## config.mk

```make
export PLATFORM = asap7
export DESIGN_NAME = interp_ctrl
export DESIGN_NICKNAME = d
export VERILOG_FILES = /design/src/rtl/interp_ctrl_pkg.sv /design/src/rtl/interp_ctrl_stats.sv /design/src/rtl/interp_ctrl.sv
export SDC_FILE = /design/constraint.sdc
export NUM_CORES = 1
export LEC_CHECK = 0
export BUFFER_PORTS_ARGS = -buffer_cell BUFx2_ASAP7_75t_R
export CAP_MARGIN = 20
export CORE_MARGIN = 0.75
export CORE_UTILIZATION = 48
export CORNER = TC
export DETAILED_ROUTE_END_ITERATION = 16
export GPL_ROUTABILITY_DRIVEN = 0
export HOLD_SLACK_MARGIN = 12.0
export PLACE_DENSITY = 0.83
export SLEW_MARGIN = 30
export SYNTH_ARGS = -nofsm -noshare
export SYNTH_HDL_FRONTEND = slang
export SYNTH_SLANG_ARGS = --single-unit
```

## constraint.sdc

```tcl
# times in ps, capacitances in fF
create_clock -name clk -period 640 [get_ports clk]
set_clock_uncertainty 10 [all_clocks]
set_input_delay 192 -clock clk [delete_from_list [all_inputs] [get_ports clk]]
set_output_delay 192 -clock clk [all_outputs]
set_load 1 [all_outputs]
```

## src/rtl/interp_ctrl_pkg.sv

```systemverilog
// Shared definitions for the Bayer interpolator controller: stream dtype codes,
// state encodings and the config shadow record. Optional stats: INTERP_CTRL_STATS_EN.
`ifndef DTYPE_WIDTH
`define DTYPE_WIDTH 4
`endif
`ifndef DTYPE_FRAME_START
`define DTYPE_FRAME_START 4'h1
`endif
`ifndef DTYPE_FRAME_END
`define DTYPE_FRAME_END 4'h2
`endif
`ifndef DTYPE_ROW_START
`define DTYPE_ROW_START 4'h3
`endif
`ifndef DTYPE_ROW_END
`define DTYPE_ROW_END 4'h4
`endif
`ifndef DTYPE_PIXEL_MASK
`define DTYPE_PIXEL_MASK 4'h8
`endif

package interp_ctrl_pkg;

  localparam int DTW = `DTYPE_WIDTH;

  localparam logic [DTW-1:0] DT_FRAME_START = `DTYPE_FRAME_START;
  localparam logic [DTW-1:0] DT_FRAME_END   = `DTYPE_FRAME_END;
  localparam logic [DTW-1:0] DT_ROW_START   = `DTYPE_ROW_START;
  localparam logic [DTW-1:0] DT_ROW_END     = `DTYPE_ROW_END;
  localparam logic [DTW-1:0] DT_PIXEL_MASK  = `DTYPE_PIXEL_MASK;

  localparam logic [1:0] IDLE  = 2'd0;
  localparam logic [1:0] FRAME = 2'd1;
  localparam logic [1:0] ROW   = 2'd2;

  typedef enum logic [1:0] {
    ST_IDLE  = IDLE,
    ST_FRAME = FRAME,
    ST_ROW   = ROW
  } ctrl_state_e;

  typedef struct packed {
    logic       en;
    logic [1:0] phase;
  } cfg_t;

  // Mirror swaps the column phase, flip swaps the row phase.
  function automatic logic [1:0] eff_phase(input logic [1:0] phase,
                                           input logic flip,
                                           input logic mirror);
    return phase ^ {flip, mirror};
  endfunction

endpackage

```

## src/rtl/interp_ctrl_stats.sv

```systemverilog
// Frame geometry counters, row-length consistency check and per-frame
// dimension/count reporting for interp_ctrl. Strobes arrive pre-qualified by state.
module interp_ctrl_stats
  import interp_ctrl_pkg::*;
#(
  parameter int NUM_COLS_WIDTH  = 11,
  parameter int NUM_ROWS_WIDTH  = 11,
  parameter int FRAME_CNT_WIDTH = 16
) (
  input  logic                       clk,
  input  logic                       resetb,
  input  logic                       frame_start,
  input  logic                       row_start,
  input  logic                       pix,
  input  logic                       row_end,
  input  logic                       frame_end,
  input  logic                       err_clr,
  output logic                       err_geom,
  output logic [NUM_ROWS_WIDTH-1:0]  num_rows,
  output logic [NUM_COLS_WIDTH-1:0]  num_cols,
  output logic [FRAME_CNT_WIDTH-1:0] frame_count
);

  logic [NUM_COLS_WIDTH-1:0]  col_cnt_q, col_cnt_d;
  logic [NUM_COLS_WIDTH-1:0]  ref_len_q, ref_len_d;
  logic [NUM_ROWS_WIDTH-1:0]  row_cnt_q, row_cnt_d;
  logic [NUM_ROWS_WIDTH-1:0]  num_rows_q, num_rows_d;
  logic [NUM_COLS_WIDTH-1:0]  num_cols_q, num_cols_d;
  logic [FRAME_CNT_WIDTH-1:0] frame_count_q, frame_count_d;
  logic                       err_geom_q, err_geom_d;

  always_comb begin
    col_cnt_d     = col_cnt_q;
    ref_len_d     = ref_len_q;
    row_cnt_d     = row_cnt_q;
    num_rows_d    = num_rows_q;
    num_cols_d    = num_cols_q;
    frame_count_d = frame_count_q;
    err_geom_d    = err_geom_q & ~err_clr;

    if (frame_start) begin
      col_cnt_d = '0;
      row_cnt_d = '0;
      ref_len_d = '0;
    end else begin
      if (row_start) col_cnt_d = '0;
      if (pix && (col_cnt_q != '1)) col_cnt_d = col_cnt_q + NUM_COLS_WIDTH'(1);
      // The first row of a frame defines the reference length for the rest.
      if (row_end) begin
        if (row_cnt_q == '0) ref_len_d = col_cnt_q;
        else if (col_cnt_q != ref_len_q) err_geom_d = 1'b1;
        if (row_cnt_q != '1) row_cnt_d = row_cnt_q + NUM_ROWS_WIDTH'(1);
      end
      if (frame_end) begin
        num_rows_d    = row_cnt_q;
        num_cols_d    = ref_len_q;
        frame_count_d = frame_count_q + FRAME_CNT_WIDTH'(1);
      end
    end
  end

  always_ff @(posedge clk or negedge resetb) begin
    if (!resetb) begin
      col_cnt_q     <= '0;
      ref_len_q     <= '0;
      row_cnt_q     <= '0;
      num_rows_q    <= '0;
      num_cols_q    <= '0;
      frame_count_q <= '0;
      err_geom_q    <= 1'b0;
    end else begin
      col_cnt_q     <= col_cnt_d;
      ref_len_q     <= ref_len_d;
      row_cnt_q     <= row_cnt_d;
      num_rows_q    <= num_rows_d;
      num_cols_q    <= num_cols_d;
      frame_count_q <= frame_count_d;
      err_geom_q    <= err_geom_d;
    end
  end

  assign err_geom    = err_geom_q;
  assign num_rows    = num_rows_q;
  assign num_cols    = num_cols_q;
  assign frame_count = frame_count_q;

endmodule

```

## src/rtl/interp_ctrl.sv

```systemverilog
// Frame-synchronous controller for the Bayer interpolator: protocol FSM,
// frame-aligned config commit, sticky errors. Stats built under INTERP_CTRL_STATS_EN.
module interp_ctrl
  import interp_ctrl_pkg::*;
#(
  parameter int NUM_COLS_WIDTH  = 11,
  parameter int NUM_ROWS_WIDTH  = 11,
  parameter int FRAME_CNT_WIDTH = 16
) (
  input  logic                       clk,
  input  logic                       resetb,
  input  logic                       dvi,
  input  logic [`DTYPE_WIDTH-1:0]    dtypei,
  input  logic                       cfg_enable,
  input  logic [1:0]                 cfg_phase,
  input  logic                       cfg_mirror,
  input  logic                       cfg_flip,
  input  logic                       cfg_update,
  input  logic                       err_clr,
  output logic                       enable_o,
  output logic [1:0]                 phase_o,
  output logic                       pending,
  output logic                       cfg_applied,
  output logic                       in_frame,
  output logic                       err_proto,
  output logic                       err_geom,
  output logic [NUM_ROWS_WIDTH-1:0]  num_rows,
  output logic [NUM_COLS_WIDTH-1:0]  num_cols,
  output logic [FRAME_CNT_WIDTH-1:0] frame_count
);

  ctrl_state_e state_q, state_d;
  cfg_t        live_q, live_d;
  cfg_t        shadow_q, shadow_d;
  cfg_t        cfg_in;
  logic        pending_q, pending_d;
  logic        applied_q, applied_d;
  logic        err_proto_q, err_proto_d;
  logic        proto_evt;

  logic is_pix, is_fs, is_fe, is_rs, is_re;

  // Pixel types carry the mask bit; control codes never do.
  assign is_pix = dvi && ((dtypei & `DTYPE_PIXEL_MASK) != '0);
  assign is_fs  = dvi && !is_pix && (dtypei == `DTYPE_FRAME_START);
  assign is_fe  = dvi && !is_pix && (dtypei == `DTYPE_FRAME_END);
  assign is_rs  = dvi && !is_pix && (dtypei == `DTYPE_ROW_START);
  assign is_re  = dvi && !is_pix && (dtypei == `DTYPE_ROW_END);

  always_comb begin
    state_d   = state_q;
    proto_evt = 1'b0;
    if (is_pix) begin
      if (state_q != ST_ROW) proto_evt = 1'b1;
    end else if (is_fs) begin
      // FRAME_START always resynchronises, even when it is itself an error.
      if (state_q != ST_IDLE) proto_evt = 1'b1;
      state_d = ST_FRAME;
    end else if (is_fe) begin
      case (state_q)
        ST_FRAME: state_d = ST_IDLE;
        ST_ROW: begin
          proto_evt = 1'b1;
          state_d   = ST_IDLE;
        end
        default: proto_evt = 1'b1;
      endcase
    end else if (is_rs) begin
      if (state_q == ST_FRAME) state_d = ST_ROW;
      else proto_evt = 1'b1;
    end else if (is_re) begin
      if (state_q == ST_ROW) state_d = ST_FRAME;
      else proto_evt = 1'b1;
    end
    err_proto_d = (err_proto_q & ~err_clr) | proto_evt;
  end

  always_comb begin
    cfg_in.en    = cfg_enable;
    cfg_in.phase = eff_phase(cfg_phase, cfg_flip, cfg_mirror);
    live_d       = live_q;
    shadow_d     = shadow_q;
    pending_d    = pending_q;
    applied_d    = 1'b0;
    if (is_fs && cfg_update) begin
      live_d    = cfg_in;
      shadow_d  = cfg_in;
      pending_d = 1'b0;
      applied_d = 1'b1;
    end else if (is_fs && pending_q) begin
      live_d    = shadow_q;
      pending_d = 1'b0;
      applied_d = 1'b1;
    end else if (cfg_update) begin
      shadow_d  = cfg_in;
      pending_d = 1'b1;
    end
  end

  always_ff @(posedge clk or negedge resetb) begin
    if (!resetb) begin
      state_q     <= ST_IDLE;
      live_q      <= '0;
      shadow_q    <= '0;
      pending_q   <= 1'b0;
      applied_q   <= 1'b0;
      err_proto_q <= 1'b0;
    end else begin
      state_q     <= state_d;
      live_q      <= live_d;
      shadow_q    <= shadow_d;
      pending_q   <= pending_d;
      applied_q   <= applied_d;
      err_proto_q <= err_proto_d;
    end
  end

  assign enable_o    = live_q.en;
  assign phase_o     = live_q.phase;
  assign pending     = pending_q;
  assign cfg_applied = applied_q;
  assign in_frame    = (state_q != ST_IDLE);
  assign err_proto   = err_proto_q;

`ifdef INTERP_CTRL_STATS_EN
  interp_ctrl_stats #(
    .NUM_COLS_WIDTH (NUM_COLS_WIDTH),
    .NUM_ROWS_WIDTH (NUM_ROWS_WIDTH),
    .FRAME_CNT_WIDTH(FRAME_CNT_WIDTH)
  ) u_stats (
    .clk        (clk),
    .resetb     (resetb),
    .frame_start(is_fs),
    .row_start  (is_rs && (state_q == ST_FRAME)),
    .pix        (is_pix && (state_q == ST_ROW)),
    .row_end    (is_re && (state_q == ST_ROW)),
    .frame_end  (is_fe && (state_q == ST_FRAME)),
    .err_clr    (err_clr),
    .err_geom   (err_geom),
    .num_rows   (num_rows),
    .num_cols   (num_cols),
    .frame_count(frame_count)
  );
`else
  assign err_geom    = 1'b0;
  assign num_rows    = '0;
  assign num_cols    = '0;
  assign frame_count = '0;
`endif

endmodule

```

## asap7_excerpts/config.mk

```make
# From asap7/config.mk (excerpt)
# The design's config.mk overrides what is set with ?=.
export DONT_USE_CELLS          = *x1p*_ASAP7* *xp*_ASAP7*
export DONT_USE_CELLS          += SDF* ICG*
export IO_PLACER_H             ?= M4
export IO_PLACER_V             ?= M5
export MIN_ROUTING_LAYER       ?= M2
export MIN_CLK_ROUTING_LAYER   ?= M4
export MAX_ROUTING_LAYER       ?= M7
```

## asap7_excerpts/tech.lef

```lef
# From asap7/lef/asap7_tech_1x_201209.lef (excerpt)
LAYER M1
  TYPE ROUTING ;
  DIRECTION VERTICAL ;
  PITCH 0.036 ;
  WIDTH 0.018 ;
END M1
LAYER M2
  TYPE ROUTING ;
  DIRECTION HORIZONTAL ;
  WIDTH 0.018 ;
  PITCH 0.045 0.036 ;
END M2
LAYER M3
  TYPE ROUTING ;
  DIRECTION VERTICAL ;
  PITCH 0.036 ;
  WIDTH 0.018 ;
END M3
LAYER M4
  TYPE ROUTING ;
  DIRECTION HORIZONTAL ;
  PITCH 0.048 ;
  WIDTH 0.024 ;
END M4
LAYER M5
  TYPE ROUTING ;
  DIRECTION VERTICAL ;
  PITCH 0.048 ;
  WIDTH 0.024 ;
END M5
LAYER M6
  TYPE ROUTING ;
  DIRECTION HORIZONTAL ;
  PITCH 0.064 ;
  WIDTH 0.032 ;
END M6
LAYER M7
  TYPE ROUTING ;
  DIRECTION VERTICAL ;
  PITCH 0.064 ;
  WIDTH 0.032 ;
  TYPE ROUTING ;
  DIRECTION VERTICAL ;
END M7
# From asap7/lef/asap7sc7p5t_28_R_1x_220121a.lef (excerpt)
SITE asap7sc7p5t
  CLASS CORE ;
  SIZE 0.054 BY 0.270 ;
END asap7sc7p5t
```

## asap7_excerpts/setRC.tcl

```tcl
# From asap7/setRC.tcl (excerpt)
# Resistance in kohm and capacitance in fF, per um of wire. Final timing uses extracted values instead.
set_layer_rc -layer M2 -resistance 4.62311E-02 -capacitance 1.84542E-01
set_layer_rc -layer M3 -resistance 3.63251E-02 -capacitance 1.53955E-01
set_layer_rc -layer M4 -resistance 2.03083E-02 -capacitance 1.89434E-01
set_layer_rc -layer M5 -resistance 1.93005E-02 -capacitance 1.71593E-01
set_layer_rc -layer M6 -resistance 1.18619E-02 -capacitance 1.76146E-01
set_layer_rc -layer M7 -resistance 1.25311E-02 -capacitance 1.47030E-01
set_wire_rc -signal -resistance 3.23151E-02 -capacitance 1.73323E-01
set_wire_rc -clock -resistance 5.13971E-02 -capacitance 1.44549E-01
```

## asap7_excerpts/cells.lib

```liberty
/* Excerpt of the cell library that the flow read, with its values unchanged. It holds, for a
   selection of cell families, the type with the most instances after synthesis (run 1). Some cells
   of the worst setup path after layout (run 1) are included. Delay tables are given for some arcs
   of that path. Further tables are examples, with their first few index points only. Units and
   nominal conditions, the same in each file, are given once. Other cells, attributes and tables are
   omitted. */
/* asap7/lib/NLDM/asap7sc7p5t_INVBUF_RVT_TT_nldm_220122.lib.gz */
library (asap7sc7p5t_INVBUF_RVT_TT_nldm_211120) {
  delay_model : table_lookup;
  capacitive_load_unit (1,ff);
  leakage_power_unit : "1pW";
  time_unit : "1ps";
  voltage_unit : "1V";
  nom_temperature : 25;
  nom_voltage : 0.7;
  operating_conditions (PVT_0P7V_25C) {
    process : 1;
    temperature : 25;
    voltage : 0.7;
  }
  lu_table_template (delay_template_7x7_x1) {
    variable_1 : input_net_transition;
    variable_2 : total_output_net_capacitance;
  }
  cell (BUFx2_ASAP7_75t_R) {
    area : 0.0729;
    leakage_power () {
      value : 136.426;
    }
    pin (Y) {
      direction : output;
      function : "A";
      max_capacitance : 92.16;
      timing () {
        related_pin : "A";
        timing_sense : positive_unate;
        timing_type : combinational;
        cell_rise (delay_template_7x7_x1) {
          index_1 ("5, 10, 20, 40, 80, 160, 320");
          index_2 ("1.44, 2.88, 5.76, 11.52, 23.04, 46.08, 92.16");
          values ( \
            "17.1391, 20.4947, 26.5415, 38.1179, 60.9729, 106.576, 197.685", \
            "18.9382, 22.2233, 28.3809, 39.8884, 62.7182, 108.327, 199.436", \
            "22.2077, 25.515, 31.5351, 43.0399, 65.9169, 111.526, 202.637", \
            "27.6291, 31.04, 37.1229, 48.6769, 71.4952, 117.088, 208.215", \
            "34.9755, 38.488, 44.615, 56.2311, 79.1033, 124.755, 215.846", \
            "44.65, 48.4698, 54.6971, 66.3408, 89.2373, 135.164, 226.117", \
            "56.8816, 61.3067, 67.9985, 79.7046, 102.412, 148.057, 239.265" \
          );
        }
      }
    }
    pin (A) {
      direction : input;
      capacitance : 0.534279;
    }
  }
  cell (INVx1_ASAP7_75t_R) {
    area : 0.04374;
    leakage_power () {
      value : 51.1588;
    }
    pin (Y) {
      direction : output;
      function : "!A";
      max_capacitance : 46.08;
    }
    pin (A) {
      direction : input;
      capacitance : 0.619928;
    }
  }
}
/* asap7/lib/NLDM/asap7sc7p5t_SEQ_RVT_TT_nldm_220123.lib */
library (asap7sc7p5t_SEQ_RVT_TT_nldm_220123) {
  lu_table_template (delay_template_7x7) {
    variable_1 : input_net_transition;
    variable_2 : total_output_net_capacitance;
  }
  power_lut_template (passive_power_template_7x1) {
    variable_1 : input_transition_time;
  }
  cell (DFFASRHQNx1_ASAP7_75t_R) {
    area : 0.37908;
    leakage_power () {
      value : 288.555;
    }
    pin (QN) {
      direction : output;
      function : "IQN";
      max_capacitance : 46.08;
      timing () {
        related_pin : "CLK";
        timing_sense : non_unate;
        timing_type : rising_edge;
        cell_fall (delay_template_7x7) {
          index_1 ("5, 10, 20, 40, 80, 160, 320");
          index_2 ("0.72, 1.44, 2.88, 5.76, 11.52, 23.04, 46.08");
          values ( \
            "52.3163, 58.133, 67.2161, 80.6453, 102.26, 141.037, 216.121", \
            "54.0278, 59.8579, 68.9454, 82.3745, 103.994, 142.767, 217.848", \
            "57.3852, 63.2169, 72.3062, 85.7377, 107.359, 146.133, 221.215", \
            "63.0432, 68.8819, 77.9739, 91.4094, 113.046, 151.79, 226.828", \
            "71.2421, 77.1001, 86.1947, 99.6339, 121.274, 160.028, 235.072", \
            "82.509, 88.3227, 97.4044, 110.844, 132.466, 171.227, 246.26", \
            "97.6352, 103.419, 112.47, 125.896, 147.549, 186.348, 261.403" \
          );
        }
      }
    }
    pin (CLK) {
      direction : input;
      capacitance : 0.462899;
      internal_power () {
        when : "(!D * !RESETN * !SETN * !QN)";
        rise_power (passive_power_template_7x1) {
          index_1 ("5, 10");
          values ( \
            "0.267014, 0.264108" \
          );
        }
      }
    }
    pin (D) {
      direction : input;
      capacitance : 0.561679;
    }
    pin (RESETN) {
      direction : input;
      capacitance : 0.73979;
    }
    pin (SETN) {
      direction : input;
      capacitance : 1.07945;
    }
    ff (IQN,IQNN) {
      clear : "!SETN";
      clocked_on : "CLK";
      next_state : "!D";
      preset : "!RESETN";
    }
  }
}
/* asap7/lib/NLDM/asap7sc7p5t_SIMPLE_RVT_TT_nldm_211120.lib.gz */
library (asap7sc7p5t_SIMPLE_RVT_TT_nldm_211120) {
  lu_table_template (delay_template_7x7_x1) {
    variable_1 : input_net_transition;
    variable_2 : total_output_net_capacitance;
  }
  cell (NAND2x1_ASAP7_75t_R) {
    area : 0.08748;
    pin (Y) {
      direction : output;
      function : "(!A) + (!B)";
      max_capacitance : 46.08;
      timing () {
        related_pin : "B";
        timing_sense : negative_unate;
        timing_type : combinational;
        cell_rise (delay_template_7x7_x1) {
          index_1 ("5, 10, 20, 40, 80, 160, 320");
          index_2 ("0.72, 1.44, 2.88, 5.76, 11.52, 23.04, 46.08");
          values ( \
            "8.419, 11.4826, 17.3441, 28.825, 51.5979, 97.0323, 187.847", \
            "10.162, 13.1686, 19.0423, 30.5922, 53.3917, 98.8044, 189.635", \
            "13.3084, 16.7799, 22.6515, 34.1504, 57.0868, 102.469, 193.251", \
            "17.7759, 22.5123, 29.8862, 41.8162, 64.6018, 110.272, 200.694", \
            "24.1527, 30.6965, 40.686, 55.8825, 79.3889, 124.63, 215.237", \
            "33.4962, 42.2914, 56.0224, 77.1194, 108.249, 155.287, 246.146", \
            "47.5216, 58.9688, 78.0247, 106.629, 149.89, 212.137, 307.112" \
          );
        }
      }
    }
    pin (A) {
      direction : input;
      capacitance : 0.990183;
    }
    pin (B) {
      direction : input;
      capacitance : 0.990331;
    }
  }
}
```

# Cells and area after synthesis (run 1), for the excerpt's cell types
[synth_cell_usage] cell="BUFx2" count=40 area_um2=2.916
[synth_cell_usage] cell="INVx1" count=15 area_um2=0.656
[synth_cell_usage] cell="DFFASRHQNx1" count=11 area_um2=4.170
[synth_cell_usage] cell="NAND2x1" count=8 area_um2=0.700
[synth_cell_usage] cell="other types (24)" count=41 area_um2=4.651
[synth_cell_usage] cell="total" count=115 area_um2=13.093

# Worst setup path after layout (run 1), arc by arc
# Loads are pin plus wire capacitance. Wire resistance can move a delay away from a plain table lookup.
[layout_path_start] path_type="register -> output" launch_clk_at_ps=39.3
[layout_arcs] cell="DFFASRHQNx1" pins="CLK->QN" edges="rise->fall" input_wire_delay_ps=0.0 input_slew_ps=20.4 fanout=7 output_load_fF=7.29 arc_delay_ps=91.1
[layout_arcs] cell="NAND2x1" pins="B->Y" edges="fall->rise" input_wire_delay_ps=0.6 input_slew_ps=69.0 fanout=1 output_load_fF=0.57 arc_delay_ps=21.1
[layout_arcs] cell="BUFx2" pins="A->Y" edges="rise->rise" input_wire_delay_ps=0.0 input_slew_ps=22.5 fanout=1 output_load_fF=1.15 arc_delay_ps=22.2
[layout_path_end] t_arrival_ps=174.5 required_ps=438.0 setup_slack_ps=263.5

==> flow_summary_export.csv, run 1 <==
group,metric,value,unit
run_status,status,"finished, final reports clean",
power,ir_drop,1.62,mV
logic_synthesis,synth_area_per_cell,0.114,um^2
logic_synthesis,synthTopCellsByArea,"DFFASRHQNx1 (32%), BUFx2 (22%), NAND2x1 (5.3%)",
timing,period_minus_slack,377,ps
route,wl_m2,71,um
power,internal_power,33.6,uW
route,drtPass1Iterations,2,
timing,fmax,2.66,GHz
cells_and_area,fillCellCount,157,
worst_setup_path,timing.critical_path.buf_inv,1,
placement,dp_hpwl,186,um
clock_tree,htreeDepth,1,
power,switchingPower,15.6,uW
route,wl_m4,19,um
clock_tree,cts_setup_buffers,0,
floorplanning,pin_count,60,
logic_synthesis,synth_warnings,1,
logic_synthesis,synth-xor-area-share,0.0490,
floorplanning,rows,19,
timing,hold_viol,0,
clock_tree,cts_sinks,11,
timing,report.final.slew_viol_count,0,
clock_tree,cts_root_buf,"BUFx2",
power,seq_power_share,0.422,
cells_and_area,antenna_cells,0,
floorplanning,die_h,6.72,um
worst_setup_path,critical_path_arrival,175,ps
timing,rsz0062_at_grt,"false",
logic_synthesis,async_flop_share,1.00,
cells_and_area,multiInputGateArea,5.03,um^2
worst_setup_path,cp_max_fo,7,
worst_setup_path,cpLargestDelayFamily,"flip-flops",
worst_setup_path,cp_cell_sequence,"NAND2x1, BUFx2",
route,m3_length,92,um
power,pwr-share-clk,0.261,
timing,tightest_slew,78.8,ps
clock_tree,cts_resized,0,
timing,setup_viol,0,
placement,place_ws,265,ps
grt,grt_pass1_wl,351,um
grt,grt_pass1_vias,913,
clock_tree,cts_buffers,3,
power,power_density,3280,mW/mm^2
cells_and_area,final_util,0.564,
min_path,hold_path.class,"flip-flop to flip-flop",
flow_run,maxCapViolCount,0,
grt,grt_max_degree,12,
cells_and_area,final_cell_mix,"TIELOx1 (39), BUFx2 (24), INVx1 (15)",
logic_synthesis,synth_cell_types,28,
cells_and_area,area_growth,14.5,%
logic_synthesis,ys_seq_area_frac,0.318,
cells_and_area,mostFrequentLayoutCell,"TIELOx1",
worst_setup_path,slowest_delay,91,ps
route,drtAntennaViolNets,0,
logic_synthesis,synth_seq_cells,11,
floorplanning,start_util,0.492,
logic_synthesis,syn_inst,115,
logic_synthesis,synth-compound-area-share,0.163,
logic_synthesis,synth_top_area_cell,"DFFASRHQNx1",
clock_tree,ctsHoldBuffers,0,
route,vias,906,
timing,post-route-period-util,0.588,
logic_synthesis,synthSimpleGateAreaFrac,0.173,
timing,tns,0,ps
grt,grtUsageTotal,0.0609,
timing,timing.final.ws_setup,263,ps
clock_tree,clk_pin_slew,20,ps
clock_tree,clockBufferDepth,2,
route,drc,0,
cells_and_area,layout-drive-gt1-share,0.281,
placement,port_buffers,20,
timing,max-slew-margin-rel,0.754,
worst_setup_path,cp.required,438,ps
clock_tree,cts_tree,"done",
worst_setup_path,crit_slowest_cell,"DFFASRHQNx1",
power,p_comb_frac,0.317,
route,drtIter0Drc,14,
cells_and_area,fin_nets,161,
route,post_drt_wl_per_cell,1.15,um
logic_synthesis,yosys.area.top_type_share,0.318,
route,avgViaCountPerCell,4.92,
logic_synthesis,synth_comb_area_leader,"buffers and inverters",
logic_synthesis,synthAdderAreaFrac,0,
cells_and_area,layout.area.seq,4.17,um^2
worst_setup_path,crit_path_end_kind,"primary output",
worst_setup_path,cp-start-kind,"flip-flop",
route,wirelength,211,um
floorplanning,die_w,6.72,um
power,leakage,8.78,nW
floorplanning,die_area,45.2,um^2
floorplanning,core,26.6,um^2
logic_synthesis,netlist_area,13.1,um^2
power,switching_share,0.317,
clock_tree,worstSkewPairLatency,39,ps
grt,overflow,0,
logic_synthesis,synthFlopType,"DFFASRHQNx1",
worst_setup_path,path_class,"flip-flop to primary output",
## state kept, by name (all words and copies together) (netlist names)
signal,cells
enable_o,1
shadow_q,3
pending,1
state_q,2
cfg_applied,1
err_proto,1
phase_o,2
## worst paths after layout
| path | start | slack, ps | cells past startpoint | to |
|---|---|---|---|---|
| setup / recovery | state_q[0] | 263 | 2 | in_frame |
| hold / removal | shadow_q[2] | 46 | 1 | shadow_q[2] |
| setup reg to reg | state_q[0] | 414 | 4 | err_proto |
| hold reg to reg | shadow_q[2] | 46 | 1 | shadow_q[2] |
| max in group asynchronous | resetb | 465 | 1 | phase_o[0] |
| min in group asynchronous | resetb | 138 | 1 | shadow_q[2] |
## cell families (layout without fill, tap and decap cells)
logic type,count (synthesis),after routing
buffers and inverters,57,40
AND/OR/NAND/NOR,23,23
AO/OA/AOI/OAI,18,18
flip-flops,11,11
XOR/XNOR,4,4
other,2,50
## cell type report
cell class / count / area share
Timing Repair Buffer: 20 / 0.0973
Tap cell: 38 / 0.0739
Sequential cell: 11 / 0.278
Multi-Input combinational cell: 45 / 0.336
Inverter: 16 / 0.0496
Tie cell: 50 / 0.146
Clock buffer: 4 / 0.0195
## per-layer routing
layer | track usage | share of wire
M6 | 0 | 0
M4 | 0.0254 | 0.090
M5 | 0.0517 | 0.13
M7 | 0 | 0
M3 | 0.117 | 0.44
M2 | 0.108 | 0.34
## through the flow
step	hold slack [ps]	instances	instance area, um^2	total power, mW
2_1_floorplan	44.0	163	15.2	0.0359
3_3_place_gp	46.1	180	14.7	0.0365
3_5_place_dp	46.7	180	14.7	0.0367
4_1_cts	46.0	184	15.0	0.0492
5_1_grt	47.4	184	15.0	0.0511
6_report	45.7	184	15.0	0.0492
## power by group through the flow
stage               registers (mW)  clock network (mW)  logic, mW
finish                      0.0208              0.0128     0.0156
global route                0.0209              0.0136     0.0166
CTS                         0.0208              0.0129     0.0155
detailed placement          0.0213                   0     0.0154
global placement            0.0212                   0     0.0152
floorplan                   0.0212                   0     0.0147
## cells in the mapped netlist, drive strengths merged (2+ instances only)
master	n
AND2	2
AND3	4
AND5	2
AO21	5
BUF	41
DFFASRHQN	11
INV	16
NAND2	8
OA21	4
OA211	2
OR3	2
OR5	2
XNOR2	2
XOR2	2
Note: power is estimated with default switching activity, not from simulation.
==> inputs of run 2 (changes only) <==
--- a/config.mk
+++ b/config.mk
@@ -5,15 +5,16 @@
 export SDC_FILE = /design/constraint.sdc
 export NUM_CORES = 1
 export LEC_CHECK = 0
+export ABC_AREA = 1
 export BUFFER_PORTS_ARGS = -buffer_cell BUFx2_ASAP7_75t_R
 export CAP_MARGIN = 20
 export CORE_MARGIN = 0.75
-export CORE_UTILIZATION = 48
+export CORE_UTILIZATION = 42
 export CORNER = TC
 export DETAILED_ROUTE_END_ITERATION = 16
 export GPL_ROUTABILITY_DRIVEN = 0
 export HOLD_SLACK_MARGIN = 12.0
-export PLACE_DENSITY = 0.83
+export PLACE_DENSITY = 0.76
 export SLEW_MARGIN = 30
 export SYNTH_ARGS = -nofsm -noshare
 export SYNTH_HDL_FRONTEND = slang
==> constraint.sdc (replaced) <==
# times in ps, capacitances in fF
create_clock -name clk -period 330 [get_ports clk]
set_clock_uncertainty 10 [all_clocks]
set_input_delay 99 -clock clk [delete_from_list [all_inputs] [get_ports clk]]
set_output_delay 99 -clock clk [all_outputs]
set_load 1 [all_outputs]
==> run 2 against run 1 <==
Combinational power rose to 3.2 times the previous value. Register-to-register slack worse by 320 ps. Via count down 0.33%. Clock-buffer cell count unchanged. Wire length up 2.8%. First-iteration DRC count down 86%. Sequential cell count unchanged. Area after synthesis up 8.2%. Utilization down 6.6 points. Final cell count up 9.2%. Worst setup slack worse by 210 ps. Non-clock buffer count unchanged.
==> flow_summary_export.csv, run 2 <==
group,metric,value,unit
cells_and_area,antenna_cells,0,
placement,port_buffers,20,
logic_synthesis,synth_cell_types,28,
route,wl_m2,74,um
placement,dp.cells,197,
worst_setup_path,r2r-start,"state_q[1]",
timing,holdWs,45.0,ps
worst_setup_path,cpLargestDelayFamily,"flip-flops",
floorplanning,core,32.8,um^2
route,post_drt_wl_per_cell,1.08,um
flow_run,maxCapViolCount,0,
worst_setup_path,slowest_delay,77,ps
logic_synthesis,synthFlopType,"DFFASRHQNx1",
power,seq_power_share,0.395,
route,vias,903,
worst_setup_path,r2r_cells,6,
logic_synthesis,synth_area_per_cell,0.112,um^2
cells_and_area,largest_register,"shadow_q",
grt,overflow,0,
worst_setup_path,reg2reg_to,"state_q[1]",
route,highest_layer,"M5",
cells_and_area,instances_no_fill,201,
cells_and_area,layout-drive-gt1-share,0.270,
timing,fmax,3.61,GHz
clock_tree,cts_buffers,3,
floorplanning,rows,21,
route,drc,0,
floorplanning,pin_count,60,
cells_and_area,largest_reg_flops,3,
timing,report.final.slew_viol_count,0,
worst_setup_path,worst-path-stages,2,
logic_synthesis,yosys.area.top_type_share,0.294,
clock_tree,clockBufferDepth,2,
clock_tree,cts_resized,0,
clock_tree,htreeDepth,1,
power,power_density,7660,mW/mm^2
power,ir_drop,3.53,mV
worst_setup_path,cp_max_fo,4,
worst_setup_path,path_class,"flip-flop to primary output",
logic_synthesis,async_flop_share,1.00,
floorplanning,die_area,53.4,um^2
timing,setup_viol,0,
timing,tightest_slew,59.0,ps
worst_setup_path,crit_slowest_cell,"DFFASRHQNx1",
power,pwr-share-clk,0.202,
logic_synthesis,syn_inst,127,
cells_and_area,fin_nets,174,
route,drtAntennaViolNets,0,
power,power.total,125,uW
timing,tns,0,ps
grt,grt_max_degree,12,
logic_synthesis,synth_most_common_cell,"BUFx2",
worst_setup_path,critical_path_arrival,168,ps
logic_synthesis,netlist_top_cells_count,"BUFx2 (39), INVx1 (15), DFFASRHQNx1 (11), NAND2x1 (10), NOR2x1 (10)",
timing,rsz0062_at_grt,"false",
route,drtPass1Iterations,2,
route,drtIter0Drc,2,
timing,max-slew-margin-rel,0.816,
grt,grt_pass1_wl,368,um
clock_tree,cts_sinks,11,
logic_synthesis,synthTopCellsByArea,"DFFASRHQNx1 (29%), BUFx2 (20%), NAND2x1 (6.2%)",
worst_setup_path,timing.critical_path.buf_inv,1,
placement,dp_hpwl,194,um
route,wl_m4,30,um
timing,period_minus_slack,277,ps
worst_setup_path,crit_path_end_kind,"primary output",
logic_synthesis,synth_seq_cells,11,
grt,grt_pass1_vias,955,
logic_synthesis,ys_seq_area_frac,0.294,
cells_and_area,final_cell_mix,"TIELOx1 (39), BUFx2 (24), INVx1 (15)",
min_path,hold_path.class,"input port to async pin",
power,internal_power,76.1,uW
cells_and_area,mostFrequentLayoutCell,"TIELOx1",
worst_setup_path,startpoint,"state_q[0]",
logic_synthesis,netlist_area,14.2,um^2
logic_synthesis,synth_warnings,1,
clock_tree,clk_pin_slew,20,ps
power,p_comb_frac,0.403,
route,avgViaCountPerCell,4.49,
floorplanning,die_w,7.31,um
clock_tree,cts_root_buf,"BUFx2",
run_status,status,"finished, final reports clean",
route,wirelength,217,um
grt,grtUsageTotal,0.0548,
clock_tree,ctsHoldBuffers,0,
logic_synthesis,synth_top_area_cell,"DFFASRHQNx1",
worst_setup_path,r2r_slack,94,ps
timing,post-route-period-util,0.840,
worst_setup_path,endpoint,"in_frame",
timing,hold_viol,0,
floorplanning,die_h,7.31,um
power,switchingPower,48.6,uW
route,m3_length,87,um
clock_tree,cts_tree,"done",
cells_and_area,area_growth,14.9,%
floorplanning,start_util,0.433,
worst_setup_path,cp.required,221,ps
clock_tree,worstSkewPairLatency,40,ps
power,leakage,9.35,nW
clock_tree,cts_setup_buffers,0,
worst_setup_path,cp_cell_sequence,"NAND2x1, BUFx2",
power,switching_share,0.390,
worst_setup_path,cp-start-kind,"flip-flop",
-- run 2: cell count changes after synthesis, sizes merged, moves of 2 or more --
cell / previous run / this run
INV: 16 / 22
OR5: 2 / 0
NOR2: 1 / 11
AND3: 4 / 0
AOI21: 1 / 5
AND5: 2 / 0
NOR3: 0 / 3
OAI21: 1 / 4
OA211: 2 / 0
OR3: 2 / 0
OA21: 4 / 2
NAND2: 8 / 12
-- run 2: power groups by stage --
stage	clock (mW)	combinational, mW	sequential (mW)
2_1_floorplan	0	0.0452	0.0497
3_3_place_gp	0	0.0500	0.0501
3_5_place_dp	0	0.0503	0.0503
4_1_cts	0.0259	0.0507	0.0494
5_1_grt	0.0274	0.0541	0.0498
6_report	0.0252	0.0503	0.0493
-- run 2: through the flow --
stage               utilization  setup WS (ps)  instance area (um^2)
floorplan                     -           69.8                  16.3
global placement          0.488           38.1                  16.0
detailed placement        0.488           36.6                  16.0
CTS                       0.497           51.1                  16.3
global route              0.497           44.5                  16.3
finish                    0.497           52.8                  16.3
-- run 2: routing by layer --
layer  vias up  global-route usage
M7           -                   0
M6           0                   0
M5           0              0.0421
M4          30              0.0286
M3          76              0.0961
M2         438               0.108
M1         359                   -
-- run 2: worst min path at each step --
| stage | startpoint | end | slack (ps) | cells after the start |
|---|---|---|---|---|
| final | resetb | phase_o[0] | 45 | 1 |
| after global routing | resetb | shadow_q[0] | 44 | 1 |
| after CTS | resetb | phase_o[0] | 45 | 1 |
| after detailed placement | state_q[1] | state_q[1] | 55 | 1 |
| after global placement | state_q[1] | state_q[1] | 55 | 1 |
| after floorplan | state_q[1] | state_q[1] | 53 | 1 |
-- run 2: cells by family (layout without fill, tap and decap cells) --
kind of cell	count (synthesis)	count (layout)	share of synthesized area
compound gates	20	20	0.158
flops	11	11	0.294
xor+xnor	2	2	0.0226
buf+inv	62	46	0.286
other cells	2	50	0.00617
simple gates	30	30	0.233
-- run 2: area by class of cell --
| type | instances | area (um^2) |
|---|---|---|
| clock buffers | 4 | 0.292 |
| fillers | 199 | 16.5 |
| inverters | 22 | 1.09 |
| multi-input cells | 52 | 5.86 |
| flip-flops and latches | 11 | 4.17 |
| well taps | 42 | 1.22 |
| tie cells | 50 | 2.19 |
| repair buffers | 20 | 1.46 |
==> inputs of run 3 (changes only) <==
==> constraint.sdc (replaced) <==
# times in ps, capacitances in fF
create_clock -name clk -period 230 [get_ports clk]
set_clock_uncertainty 10 [all_clocks]
set_input_delay 69 -clock clk [delete_from_list [all_inputs] [get_ports clk]]
set_output_delay 69 -clock clk [all_outputs]
set_load 1 [all_outputs]
==> run 3 against run 2 <==
The flow now finishes with violations (negative setup slack). Non-clock buffer count rose by 20. Sequential cell count did not move. Via count rose by 12%. Sequential power rose by 37%. Combinational power rose by 120%. Worst setup slack got worse by 60 ps. Sequential share of layout area fell by 2.8 points. Design area rose by 12%. Largest power group unchanged. Highest routed layer unchanged.
==> flow_summary_export.csv, run 3 (synthesized netlist as in run 2, its figures left out) <==
group,metric,value,unit
timing,tns,-7.55,ps
timing,setup_viol,1,
cells_and_area,area_growth,29.0,%
worst_setup_path,cp.required,151,ps
floorplanning,pin_count,60,
clock_tree,ctsHoldBuffers,0,
clock_tree,clockBufferDepth,2,
cells_and_area,mostFrequentLayoutCell,"TIELOx1",
grt,use_m4,0.0221,
clock_tree,cts_buffers,3,
worst_setup_path,path_class,"flip-flop to primary output",
worst_setup_path,cp_max_fo,2,
worst_setup_path,critical_path_arrival,159,ps
clock_tree,worstSkewPairLatency,39,ps
route,drtAntennaViolNets,0,
power,ir_drop,7.54,mV
floorplanning,die_h,7.31,um
worst_setup_path,slowest_delay,62,ps
worst_setup_path,r2r_cells,9,
timing,timing.final.ws_setup,-7.55,ps
cells_and_area,largest_reg_flops,3,
timing,fmax,4.21,GHz
grt,grt_max_degree,12,
route,drtPass1Iterations,2,
clock_tree,cts_tree,"done",
route,vias,1011,
worst_setup_path,cp_cell_sequence,"BUFx3, NAND2x2, BUFx3",
power,pwr-share-clk,0.165,
run_status,failed_checks,"negative setup slack",
floorplanning,rows,21,
placement,place_ws,-29.8,ps
timing,period_minus_slack,238,ps
worst_setup_path,r2r-start,"state_q[1]",
floorplanning,core,32.8,um^2
route,drc,0,
worst_setup_path,r2r_slack,6,ps
power,switching_share,0.380,
clock_tree,clk_pin_slew,20,ps
route,post_drt_wl_per_cell,1.15,um
power,power_density,11800,mW/mm^2
timing,rsz0062_at_grt,"true",
timing,max-slew-margin-rel,0.823,
placement,dp_hpwl,213,um
cells_and_area,layout.area.seq,4.17,um^2
clock_tree,htreeDepth,1,
worst_setup_path,reg2reg_to,"state_q[0]",
power,p_comb_frac,0.523,
cells_and_area,largest_register,"shadow_q",
clock_tree,cts_root_buf,"BUFx2",
route,drtIter0Drc,2,
placement,port_buffers,20,
grt,grt_pass1_wl,421,um
floorplanning,start_util,0.433,
cells_and_area,multiInputGateArea,6.05,um^2
timing,hold_viol,0,
grt,use_m3,0.133,
grt,overflow,0,
power,internal_power,134,uW
flow_run,maxCapViolCount,0,
worst_setup_path,cp_common_cell,"BUFx3",
timing,post-route-period-util,1.03,
power,seq_power_share,0.312,
worst_setup_path,cp-start-kind,"flip-flop",
cells_and_area,fin_nets,194,
floorplanning,die_area,53.4,um^2
worst_setup_path,crit_slowest_cell,"DFFASRHQNx1",
route,wirelength,254,um
run_status,status,"finished, violations left",
min_path,hold_path.class,"input port to async pin",
grt,grt_pass1_vias,1101,
cells_and_area,fillCellCount,204,
cells_and_area,final_cell_mix,"TIELOx1 (39), BUFx2 (23), BUFx3 (21)",
grt,grt.m2_usage,0.104,
grt,grtUsageTotal,0.0631,
worst_setup_path,crit_path_end_kind,"primary output",
cells_and_area,layout-drive-gt1-share,0.380,
grt,grt-busiest-layer,"M3",
clock_tree,cts_sinks,11,
worst_setup_path,timing.critical_path.buf_inv,2,
power,leakage,12.6,nW
timing,report.final.slew_viol_count,0,
timing,tightest_slew,56.6,ps
power,switchingPower,82.0,uW
route,avgViaCountPerCell,4.57,
cells_and_area,antenna_cells,0,
floorplanning,die_w,7.31,um
worst_setup_path,cpLargestDelayFamily,"flip-flops",
run 3: cell count changes in the layout (fill, tap and decap cells not counted):
cell     delta
BUFx2       -1
NOR2x2      +1
NAND2x1     -2
AND4x2      +1
BUFx3      +21
NOR2x1      -1
INVx1       -1
AND4x1      -1
NAND2x2     +2
INVx4       +1
run 3: power by group through the flow:
stage                     combinational [mW]  clock, mW  sequential, mW
after CTS                              0.105     0.0368          0.0676
after detailed placement              0.0879          0          0.0717
after floorplan                       0.0663          0          0.0720
after global placement                0.0867          0          0.0714
final                                  0.113     0.0356          0.0675
after global routing                   0.119     0.0395          0.0682
run 3: worst max-delay path by stage:
| stage | startpoint | to | cells after the start |
|---|---|---|---|
| global route | state_q[1] | in_frame | 3 |
| floorplan | state_q[0] | state_q[0] | 7 |
| finish | state_q[1] | in_frame | 3 |
| global placement | dtypei[3] | state_q[0] | 10 |
| CTS | state_q[1] | in_frame | 3 |
| detailed placement | dtypei[3] | state_q[0] | 10 |
run 3: per-layer routing:
layer,routed length [um],up-vias
M4,18,36
M5,30,0
M7,0,-
M1,-,399
M3,123,67
M6,0,0
M2,82,509
run 3: final cells by class:
cell class / count / area share
clock buffer: 4 / 0.0159
inverter: 22 / 0.0622
multi-input combinational: 52 / 0.331
sequential: 11 / 0.228
tap: 42 / 0.0670
tie: 50 / 0.120
timing repair buffer: 40 / 0.176
run 3: per-stage QoR:
step                      hold slack, ps   util  area (um^2)  power [mW]  instances
after floorplan                     37.8      -         16.3       0.138        175
after global placement              61.1  0.527         17.3       0.158        211
after global routing                12.5  0.558         18.3       0.227        221
after detailed placement            61.8  0.527         17.3       0.160        211
after CTS                           14.1  0.549         18.0       0.210        219
final                               14.7  0.558         18.3       0.216        221
run 3: repair_timing:
action | CTS | global route
endpoints found under the setup margin | 1 | 3
resized for setup | 2 | 5
pin swaps | 1 | 4
setup buffers | 4 | 2
